<file path="config.mk">
export PLATFORM = ihp-sg13g2
export DESIGN_NAME = dac_playback_controller
export DESIGN_NICKNAME = d
export VERILOG_FILES = /design/src/rtl/dac_ctrl_pkg.sv /design/src/rtl/shift_register.sv /design/src/rtl/dac_playback_controller.sv
export SDC_FILE = /design/constraint.sdc
export NUM_CORES = 1
export LEC_CHECK = 0
export ABC_AREA = 1
export BUFFER_PORTS_ARGS = -buffer_cell sg13g2_buf_2
export CAP_MARGIN = 20
export CORE_ASPECT_RATIO = 1.5
export CORE_MARGIN = 25
export CORE_UTILIZATION = 42
export CTS_CLUSTER_SIZE = 4
export DETAILED_ROUTE_END_ITERATION = 7
export PLACE_DENSITY_LB_ADDON = 0.12
export SKIP_CTS_REPAIR_TIMING = 1
export SLEW_MARGIN = 20
export SYNTH_ARGS = -nofsm -noshare
export SYNTH_HDL_FRONTEND = slang
export SYNTH_SLANG_ARGS = --single-unit
</file>
<file path="constraint.sdc">
create_clock -name rf_clk -period 6.1 [get_ports rf_clk]
set_clock_uncertainty 0.15 [all_clocks]
set_input_delay 0.61 -clock rf_clk [delete_from_list [all_inputs] [get_ports rf_clk]]
set_output_delay 0.61 -clock rf_clk [all_outputs]
set_load 0.05 [all_outputs]
</file>
<file path="src/rtl/dac_ctrl_pkg.sv">
// Shared types and constants for the DAC playback controller: FSM states, gpio bit
// positions, stream width and the phase-sequencing helpers.
package dac_ctrl_pkg;

    localparam int DATA_W = 128;
    localparam int LEN_W  = 32;
    localparam int GPIO_W = 16;

    localparam int DEF_TRIGGER_OVERRIDE_BIT = 0;
    localparam int DEF_READY_BIT            = 1;
    localparam int DEF_SDATA_BIT            = 4;
    localparam int DEF_BUFFER_FLUSH_BIT     = 5;
    localparam int DEF_POST_ZEROS_SCLK      = 7;
    localparam int DEF_CYCLES_SCLK          = 8;
    localparam int DEF_PRE_WAVEFORM_SCLK    = 10;

    typedef enum logic [2:0] {
        IDLE,
        PRE,
        PLAY,
        POST,
        CLEANUP
    } state_t;

    typedef struct packed {
        logic [LEN_W-1:0] pre;
        logic [LEN_W-1:0] wave;
        logic [LEN_W-1:0] post;
    } lengths_t;

    // First non-empty phase after cur in PRE->PLAY->POST order; CLEANUP when none remain.
    function automatic state_t next_phase(input state_t cur, input lengths_t len);
        state_t nxt;
        nxt = CLEANUP;
        if (cur == IDLE && len.pre != '0)
            nxt = PRE;
        else if ((cur == IDLE || cur == PRE) && len.wave != '0)
            nxt = PLAY;
        else if (cur != POST && len.post != '0)
            nxt = POST;
        return nxt;
    endfunction

    function automatic logic [LEN_W-1:0] phase_len(input state_t st, input lengths_t len);
        logic [LEN_W-1:0] l;
        case (st)
            PRE:     l = len.pre;
            PLAY:    l = len.wave;
            POST:    l = len.post;
            default: l = '0;
        endcase
        return l;
    endfunction

endpackage

</file>
<file path="src/rtl/shift_register.sv">
// Serial-in, parallel-out length register: shifts sdata in MSB-first on each shift_en pulse.
module shift_register #(
    parameter int WIDTH = 32
) (
    input  logic             rf_clk,
    input  logic             rf_reset,
    input  logic             shift_en,
    input  logic             sdata,
    output logic [WIDTH-1:0] q
);

    // NOTE: sequential state uses non-blocking assignments so every flop samples pre-edge values.
    always_ff @(posedge rf_clk or negedge rf_reset) begin
        if (!rf_reset)
            q <= '0;
        else if (shift_en)
            q <= {q[WIDTH-2:0], sdata};
    end

endmodule

</file>
<file path="src/rtl/dac_playback_controller.sv">
// Trigger-driven waveform playback to a DAC AXIS input: pre zeros, waveform words, post zeros,
// with serially loaded lengths, continuous-replay override and a flush/drain escape.
module dac_playback_controller
    import dac_ctrl_pkg::*;
#(
    parameter int TRIGGER_OVERRIDE_BIT = DEF_TRIGGER_OVERRIDE_BIT,
    parameter int READY_BIT            = DEF_READY_BIT,
    parameter int SDATA_BIT            = DEF_SDATA_BIT,
    parameter int BUFFER_FLUSH_BIT     = DEF_BUFFER_FLUSH_BIT,
    parameter int POST_ZEROS_SCLK      = DEF_POST_ZEROS_SCLK,
    parameter int CYCLES_SCLK          = DEF_CYCLES_SCLK,
    parameter int PRE_WAVEFORM_SCLK    = DEF_PRE_WAVEFORM_SCLK
) (
    input  logic              rf_clk,
    input  logic              rf_reset,
    input  logic              ext_trigger,
    input  logic [GPIO_W-1:0] gpio_in,
    input  logic [DATA_W-1:0] s_axis_tdata,
    input  logic              s_axis_tvalid,
    output logic              s_axis_tready,
    output logic [DATA_W-1:0] m_axis_tdata,
    output logic              m_axis_tvalid,
    input  logic              m_axis_tready,
    output logic              adc_trig_out,
    output logic              busy,
    output logic              underrun
);

    logic [GPIO_W-1:0] gpio_meta, gpio_sync;
    logic [2:0]        sclk_now, sclk_prev, sclk_rise;
    logic              unused_gpio;

    always_ff @(posedge rf_clk or negedge rf_reset) begin
        if (!rf_reset) begin
            gpio_meta <= '0;
            gpio_sync <= '0;
            sclk_prev <= '0;
        end else begin
            gpio_meta <= gpio_in;
            gpio_sync <= gpio_meta;
            sclk_prev <= sclk_now;
        end
    end

    assign sclk_now    = {gpio_sync[PRE_WAVEFORM_SCLK], gpio_sync[CYCLES_SCLK], gpio_sync[POST_ZEROS_SCLK]};
    assign sclk_rise   = sclk_now & ~sclk_prev;
    // Bits not decoded here belong to other blocks sharing the gpio bank.
    assign unused_gpio = ^gpio_sync;

    logic             trig, flush, override;
    logic [LEN_W-1:0] live_pre, live_wave, live_post;
    lengths_t         live;

    assign trig     = ext_trigger | gpio_sync[READY_BIT];
    assign flush    = gpio_sync[BUFFER_FLUSH_BIT];
    assign override = gpio_sync[TRIGGER_OVERRIDE_BIT];

    shift_register #(.WIDTH(LEN_W)) u_pre_len (
        .rf_clk   (rf_clk),
        .rf_reset (rf_reset),
        .shift_en (sclk_rise[2]),
        .sdata    (gpio_sync[SDATA_BIT]),
        .q        (live_pre)
    );

    shift_register #(.WIDTH(LEN_W)) u_wave_len (
        .rf_clk   (rf_clk),
        .rf_reset (rf_reset),
        .shift_en (sclk_rise[1]),
        .sdata    (gpio_sync[SDATA_BIT]),
        .q        (live_wave)
    );

    shift_register #(.WIDTH(LEN_W)) u_post_len (
        .rf_clk   (rf_clk),
        .rf_reset (rf_reset),
        .shift_en (sclk_rise[0]),
        .sdata    (gpio_sync[SDATA_BIT]),
        .q        (live_post)
    );

    assign live = '{pre: live_pre, wave: live_wave, post: live_post};

    state_t            state, state_next;
    logic [LEN_W-1:0]  count, count_next;
    lengths_t          lens, lens_next;
    logic [DATA_W-1:0] data_next;
    logic              trig_out_next, underrun_next;

    always_comb begin
        // NOTE: every signal driven here gets a default first so no path can infer a latch.
        state_next    = state;
        count_next    = count;
        lens_next     = lens;
        data_next     = m_axis_tdata;
        trig_out_next = adc_trig_out;
        underrun_next = underrun;
        s_axis_tready = 1'b0;

        if (flush) begin
            state_next    = IDLE;
            count_next    = '0;
            data_next     = '0;
            trig_out_next = 1'b0;
            s_axis_tready = 1'b1;
        end else if (m_axis_tready) begin
            data_next     = '0;
            trig_out_next = 1'b0;
            count_next    = count + 32'd1;
            case (state)
                IDLE: begin
                    count_next = '0;
                    if (trig) begin
                        lens_next     = live;
                        underrun_next = 1'b0;
                        state_next    = next_phase(IDLE, live);
                    end
                end
                PRE, PLAY, POST: begin
                    if (state == PLAY) begin
                        s_axis_tready = 1'b1;
                        trig_out_next = 1'b1;
                        // Real-time playback: a missing source word becomes a zero, never a stall.
                        if (s_axis_tvalid)
                            data_next = s_axis_tdata;
                        else
                            underrun_next = 1'b1;
                    end
                    if (count == phase_len(state, lens) - 32'd1) begin
                        count_next = '0;
                        state_next = next_phase(state, lens);
                        if (state_next == CLEANUP && override) begin
                            lens_next  = live;
                            state_next = next_phase(IDLE, live);
                        end
                    end
                end
                CLEANUP: begin
                    count_next = '0;
                    if (!trig)
                        state_next = IDLE;
                end
                default: begin
                    count_next = '0;
                    state_next = IDLE;
                end
            endcase
        end
    end

    always_ff @(posedge rf_clk or negedge rf_reset) begin
        if (!rf_reset) begin
            state         <= IDLE;
            count         <= '0;
            lens          <= '0;
            m_axis_tdata  <= '0;
            m_axis_tvalid <= 1'b0;
            adc_trig_out  <= 1'b0;
            underrun      <= 1'b0;
        end else begin
            state         <= state_next;
            count         <= count_next;
            lens          <= lens_next;
            m_axis_tdata  <= data_next;
            m_axis_tvalid <= 1'b1;
            adc_trig_out  <= trig_out_next;
            underrun      <= underrun_next;
        end
    end

    assign busy = (state == PRE) || (state == PLAY) || (state == POST);

endmodule

</file>
==> results of run 1 <==
synthesized netlist by cell type:
cell type	number	share of area, %
nand2_1	290	6.5
buf_8	6	0.44
o21ai_1	327	9.2
and2_1	2	0.056
nand3_1	187	5.3
nor3_1	14	0.39
nor4_1	44	1.5
a21o_1	3	0.12
nor2b_2	1	0.039
a21oi_1	15	0.42
tiehi	1	0.023
buf_16	20	2.8
inv_2	3	0.068
nor2b_1	26	0.73
buf_1	77	1.7
a221oi_1	8	0.36
or4_1	2	0.090
and3_1	19	0.75
dfrbpq_1	375	57
a22oi_1	3	0.10
xnor2_1	42	1.9
nand2b_1	17	0.48
nand4_1	26	0.88
nor3_2	6	0.30
nor2_1	70	1.6
xor2_1	5	0.23
nand2_2	63	2.1
nor2_2	3	0.10
inv_1	276	4.7
buf_2	3	0.084
report_power, final:
| part | total (mW) | internal [mW] | switching (mW) |
|---|---|---|---|
| combinational | 1.24 | 0.458 | 0.780 |
| sequential | 3.76 | 3.64 | 0.121 |
| clock | 3.65 | 2.68 | 0.970 |
| total | 8.65 | 6.77 | 1.87 |
worst paths after layout:
check / from / to / slack (ps) / cells after the start
setup / recovery: state[2] / lens[92] / 1080 / 28
hold / removal: gpio_meta[5] / gpio_sync[5] / 40 / 0
setup reg to reg: state[2] / lens[92] / 1080 / 28
hold reg to reg: gpio_meta[5] / gpio_sync[5] / 40 / 0
max in group asynchronous: rf_reset / m_axis_tdata[70] / 4010 / 6
min in group asynchronous: rf_reset / gpio_meta[10] / 390 / 1
metal layers:
metal	GRT usage (%)	routed length, µm	part of all wire [%]
Metal5	0	27	0.039
Metal4	0.110	1320	1.9
Metal3	13.4	31400	45
Metal2	20.9	37200	53
area by class of cell:
cell class	instances	area, µm²
clock buffer	113	5130
fill	4259	36300
tie	1	7.26
inverter	279	1520
multi-input combinational	1173	10700
timing repair buffer	472	3920
sequential	375	18400
clock inverter	1	5.44
cells in the final DEF, fill, tap and decap left out, types with 3 or more instances in the layout:
cell type and count:
nand3_1 187, inv_2 3, a221oi_1 8, a21o_1 3, nor4_1 44, xnor2_1 42, nor2_1 70, nand4_1 26
nand2_1 290, buf_2 273, buf_1 199, nor3_1 14, nor2b_1 26, nand2b_1 17, and3_1 19, nand2_2 63
dfrbpq_1 375, a21oi_1 15, o21ai_1 327, buf_16 113, a22oi_1 3, xor2_1 5, nor3_2 6, inv_1 277
nor2_2 3
flip-flops by register name, summed over array words and instances (netlist names):
register / flops
gpio_sync: 7
sclk_prev: 3
m_axis_tvalid: 1
count: 32
underrun: 1
u_post_len.q: 32
lens: 96
u_wave_len.q: 32
state: 3
u_pre_len.q: 32
gpio_meta: 7
adc_trig_out: 1
m_axis_tdata: 128
worst reg2reg max path: cells and delay by family, from the launching register on:
| family | cells | stage delay (ps) |
|---|---|---|
| AOI/OAI and AO/OA | 1 | 120 |
| and+or+nand+nor | 20 | 3370 |
| xor gates and xnor gates | 1 | 130 |
| DFF | 1 | 270 |
| buffers and inverters | 6 | 850 |
through the flow:
stage	worst slack [ps]	hold WS [ps]	area (µm²)	instances	utilization, %
after floorplan	2580	33.6	32200	1934	-
after global placement	1150	34.2	34500	2300	45.5
after detailed placement	1040	35.5	34500	2300	45.5
after CTS	988	41.3	39600	2414	52.2
after global routing	457	41.5	39600	2414	52.2
final	1080	39.7	39600	2414	52.2
cell families (layout without fill, tap and decap cells):
kind of cell,count (synthesis),in the layout
simple gates,770,770
buf+inv,385,865
flops,375,375
compound gates,356,356
xor+xnor,47,47
other cells,1,1
==> summary.txt, run 1 <==
Setup path
  – Setup crit end kind: flip-flop
  – Most frequent CP cell: nand4_1
  – Worst path bufs/invs: 6
  – Crit-path max FO: 8
  – Kind of critical path: flip-flop to flip-flop
  – Worst endpoint data arrival time: 5050 ps
  – CP max stage delay: around 350 ps
  – Critical Path Source Type: flip-flop
  – Slowest CP cell: nand4_1
  – CP required: 6130 ps
  – CP delay by family, top: simple AND/OR/NAND/NOR gates

Floorplanning
  – Well Taps: 0
  – Die Y: 389 µm
  – Starting density of the core: about 42%
  – Die ar.: between 0.1 and 0.15 mm²
  – Die Wd: roughly 280 µm
  – FP Rows: approximately 90
  – IO Count: 282
  – Core area: 0.0759 mm²

Placement
  – HPWL after detailed placement: 55700 µm
  – GPL Wtd Cong: around 0.61
  – Port bufs: 272

Synth
  – Synth Instances: 1934
  – Largest family of logic cells by synthesized area: simple AND/OR/NAND/NOR gates
  – Seq/Total Area, Yosys: a little under three fifths
  – Post-synth cell types: 30
  – Area fraction in and, or, nand and nor cells after synthesis: approximately a fifth
  – Mux contribution to synthesized area: 0%
  – Post-Synthesis Net Count: between 2000 and 2500
  – XOR/XNOR Fraction of Synth Area: under 10%
  – Syn_area_per_cell: roughly 17 µm²
  – Mapped Area: 0.0322 mm²
  – Syn. warnings: 1
  – Synth Register Bits: 375
  – Compound-cell area share of the yosys netlist: 10.2%

Routing
  – Wire length per cell: 29.0 µm
  – Drc violations: 0
  – Post-Route WL: 69900 µm
  – Pre-antenna DRT Iters: 5
  – Post-DRT Antenna Nets: 0
  – Via count: roughly 14000
  – Iteration-0 DRC Markers: 813
  – Via-per-instance ratio: roughly 6.0

Clocking
  – CTS tree: built
  – TritonCTS buffer count: approximately 110
  – Clk buf depth: 3
  – CTS Sinks: between 300 and 400
  – H-tree levels: 4
  – Clock transition at path regs: approximately 20 ps
  – Root Buffer: buf_16
  – Later-pin clock latency in the skew report: between 300 and 400 ps

Timing
  – Max-fanout violation count: 1
  – RSZ-0062 raised after global routing: false
  – Fmax achieved: around 200 MHz
  – Final Cycle Share: between 80% and 90%
  – Final setup viols: 0
  – Worst-Margin Slew: 518 ps
  – Fin. max-slew vios: 0
  – Final TNS setup: 0 ps
  – Final Critical Period: 5020 ps
  – Slew headroom: between 70% and 80%
  – Final Hold Vio Count: 0

Final layout
  – # nets final: between 2000 and 3000
  – Share of layout cells above drive strength 1: approximately a fifth
  – Antenna Cells: 0
  – Layout area overhead: 23.0%

Run
  – Number of max-cap violations: 0

GRT
  – Vias in the first global route: approximately 15000
  – Initial antenna violation count: 0
  – Remaining Overflow, GRT: 0
  – Pin count of the biggest net entering global routing: 17
  – GR Util All Layers: around 8.4%
  – First-pass GRT wire length: ~110000 µm

Pwr
  – Total power: between 8 and 9 mW
  – LEAKAGE: 2540 nW
  – Power Density: 218 mW/mm²
  – Worst vdd ir: slightly below 10000 µV

Min path
  – Min-delay worst type: flip-flop to flip-flop

Status
  – Failing checks: fanout limit
  – Status: finished, violations left
No activity file was read; power rests on OpenSTA's default activity.
==> run 2, diff against run 1 <==
==> constraint.sdc (replaced) <==
create_clock -name rf_clk -period 4.5 [get_ports rf_clk]
set_clock_uncertainty 0.15 [all_clocks]
set_input_delay 0.45 -clock rf_clk [delete_from_list [all_inputs] [get_ports rf_clk]]
set_output_delay 0.45 -clock rf_clk [all_outputs]
set_load 0.05 [all_outputs]
==> run 2 against run 1 <==
Against the previous run: the flow still finishes with violations (fanout limit); die area unchanged; global-route usage about the same; utilization up 0.55 points; register-to-register slack worse by 730 ps.
==> summary.txt, run 2 (synthesis gave the netlist of run 1 again) <==
Status
  – Status: finished, violations left
  – Failing checks: fanout limit

Final layout
  – Most frequent cells in the layout: 373 x dfrbpq_1, 327 x o21ai_1, 290 x nand2_1, 289 x buf_2, 276 x inv_1
  – Leading cell type in the layout, fill and taps excluded: dfrbpq_1
  – Layout area overhead: 24.3%
  – # nets final: 2596 (+1.3%)
  – Antenna Cells: 0 (unchanged)
  – Final Util: 52.8% (+0.55 points)
  – Biggest regs: m_axis_tdata x128, lens x96
  – Biggest register: m_axis_tdata
  – Number of flip-flops under the largest register name: 128 (unchanged)
  – Share of layout cells above drive strength 1: 20.2% (+1.0 points)

Placement
  – HPWL after detailed placement: 55800 µm (+0.25%)
  – GPL Wtd Cong: 0.610 (+0.53%)
  – Port bufs: 272 (unchanged)

Floorplanning
  – Die Wd: 276 µm (unchanged)
  – FP Rows: 89 (unchanged)
  – Die Y: 389 µm (unchanged)
  – Starting density of the core: 42.4% (unchanged)
  – Core area: 0.0759 mm² (unchanged)
  – Die ar.: 0.107 mm² (unchanged)
  – Well Taps: 0 (unchanged)
  – IO Count: 282 (unchanged)

Routing
  – Via count: 14600 (+1.6%)
  – Iteration-0 DRC Markers: 838 (+3.1%)
  – Wl on Metal2: 36800 µm (-0.98%)
  – Via-per-instance ratio: 5.98 (+0.21%)
  – DR WL Metal4: 1890 µm (+44%)
  – Metal3 routed WL: 31600 µm (+0.75%)
  – Drc violations: 0 (unchanged)
  – Wire length per cell: 28.7 µm (-0.78%)
  – Pre-antenna DRT Iters: 5 (unchanged)
  – Post-Route WL: 70300 µm (+0.62%)
  – Post-DRT Antenna Nets: 0 (unchanged)

Timing
  – Max-fanout violation count: 1 (unchanged)
  – Final setup viols: 0 (unchanged)
  – Hold WS: 39.7 ps (-0.0633 ps)
  – Final Critical Period: 4150 ps (-872 ps)
  – Slew headroom: 77.3% (-2.0 points)
  – Final TNS setup: 0 ps (unchanged)
  – Fmax achieved: 241 MHz (+21%)
  – Worst-Margin Slew: 569 ps (+51.0 ps)
  – Fin. max-slew vios: 0 (unchanged)
  – Final Cycle Share: 92.2% (+9.9 points)
  – Final Hold Vio Count: 0 (unchanged)

GRT
  – Remaining Overflow, GRT: 0 (unchanged)
  – GR Util All Layers: 8.37% (-0.041 points)
  – Pin count of the biggest net entering global routing: 17 (unchanged)
  – Initial antenna violation count: 0 (unchanged)
  – First-pass GRT wire length: 105000 µm (-0.49%)
  – Vias in the first global route: 14800 (+0.027%)

Clocking
  – CTS Sinks: 375 (unchanged)
  – Clk buf depth: 3 (unchanged)
  – H-tree levels: 4 (unchanged)
  – TritonCTS buffer count: 111 (unchanged)
  – Root Buffer: buf_16
  – CTS tree: built
  – Later-pin clock latency in the skew report: 330 ps (about the same)
  – Clock transition at path regs: 20 ps (about the same)

Setup path
  – Slowest CP cell: nand4_1
  – CP max stage delay: 210 ps (-140 ps)
  – Most frequent CP cell: nand4_1
  – CP required: 4530 ps (-1600 ps)
  – Kind of critical path: flip-flop to flip-flop
  – Setup crit end kind: flip-flop
  – Crit-path max FO: 8 (unchanged)
  – Critical Path Source Type: flip-flop
  – Worst endpoint data arrival time: 4180 ps (-870 ps)

Run
  – Number of max-cap violations: 0 (unchanged)

Pwr
  – Power Density: 297 mW/mm² (+36%)
  – LEAKAGE: 2500 nW (-1.3%)
  – Worst vdd ir: 4610 µV (-53%)

Min path
  – Min-delay worst type: flip-flop to flip-flop
-- run 2: critical path, delay by kind of cell, from the launching register on --
kind / cells / cell delay, ps
buffers and inverters: 7 / 700
flip-flops: 1 / 200
AO/OA/AOI/OAI: 1 / 110
AND/OR/NAND/NOR: 22 / 2820
-- run 2: stage by stage --
step                power, mW  instances  instance area, µm²  setup WS [ps]
floorplan                6.46       1934               32200            978
global placement         6.81       2311               34600           49.4
detailed placement       6.83       2311               34600          -31.6
CTS                      11.8       2425               39700          -51.8
global route             12.3       2448               40000          -10.4
finish                   11.9       2448               40000            351
-- run 2: layout make-up --
class                   instances  area, µm²
fillers                      4283      35800
inverters                     279       1530
tie cells                       1       7.26
multi-input cells            1173      10700
repair buffers                506       4330
flip-flops and latches        375      18400
clock buffers                 113       5130
clock inverters                 1       5.44
-- run 2: worst paths after layout --
| path | from | to | slack, ps | cells after the start |
|---|---|---|---|---|
| worst max-delay path | state[1] | lens[81] | 350 | 30 |
| worst min-delay path | gpio_meta[7] | gpio_sync[7] | 40 | 0 |
| worst max register to register | state[1] | lens[81] | 350 | 30 |
| worst min register to register | gpio_meta[7] | gpio_sync[7] | 40 | 0 |
| max in group asynchronous | rf_reset | m_axis_tdata[63] | 2690 | 6 |
| min in group asynchronous | rf_reset | gpio_meta[10] | 230 | 1 |
-- run 2: report_power, final --
part	internal, mW	switching [mW]
Clock	3.63	1.32
Combinational	0.734	1.10
Sequential	4.93	0.165
-- run 2: routing by layer --
layer | global-route usage (%) | part of all wire (%)
Metal2 | 20.4 | 52
Metal3 | 13.4 | 45
Metal4 | 0.283 | 2.7
Metal5 | 0 | 0.013
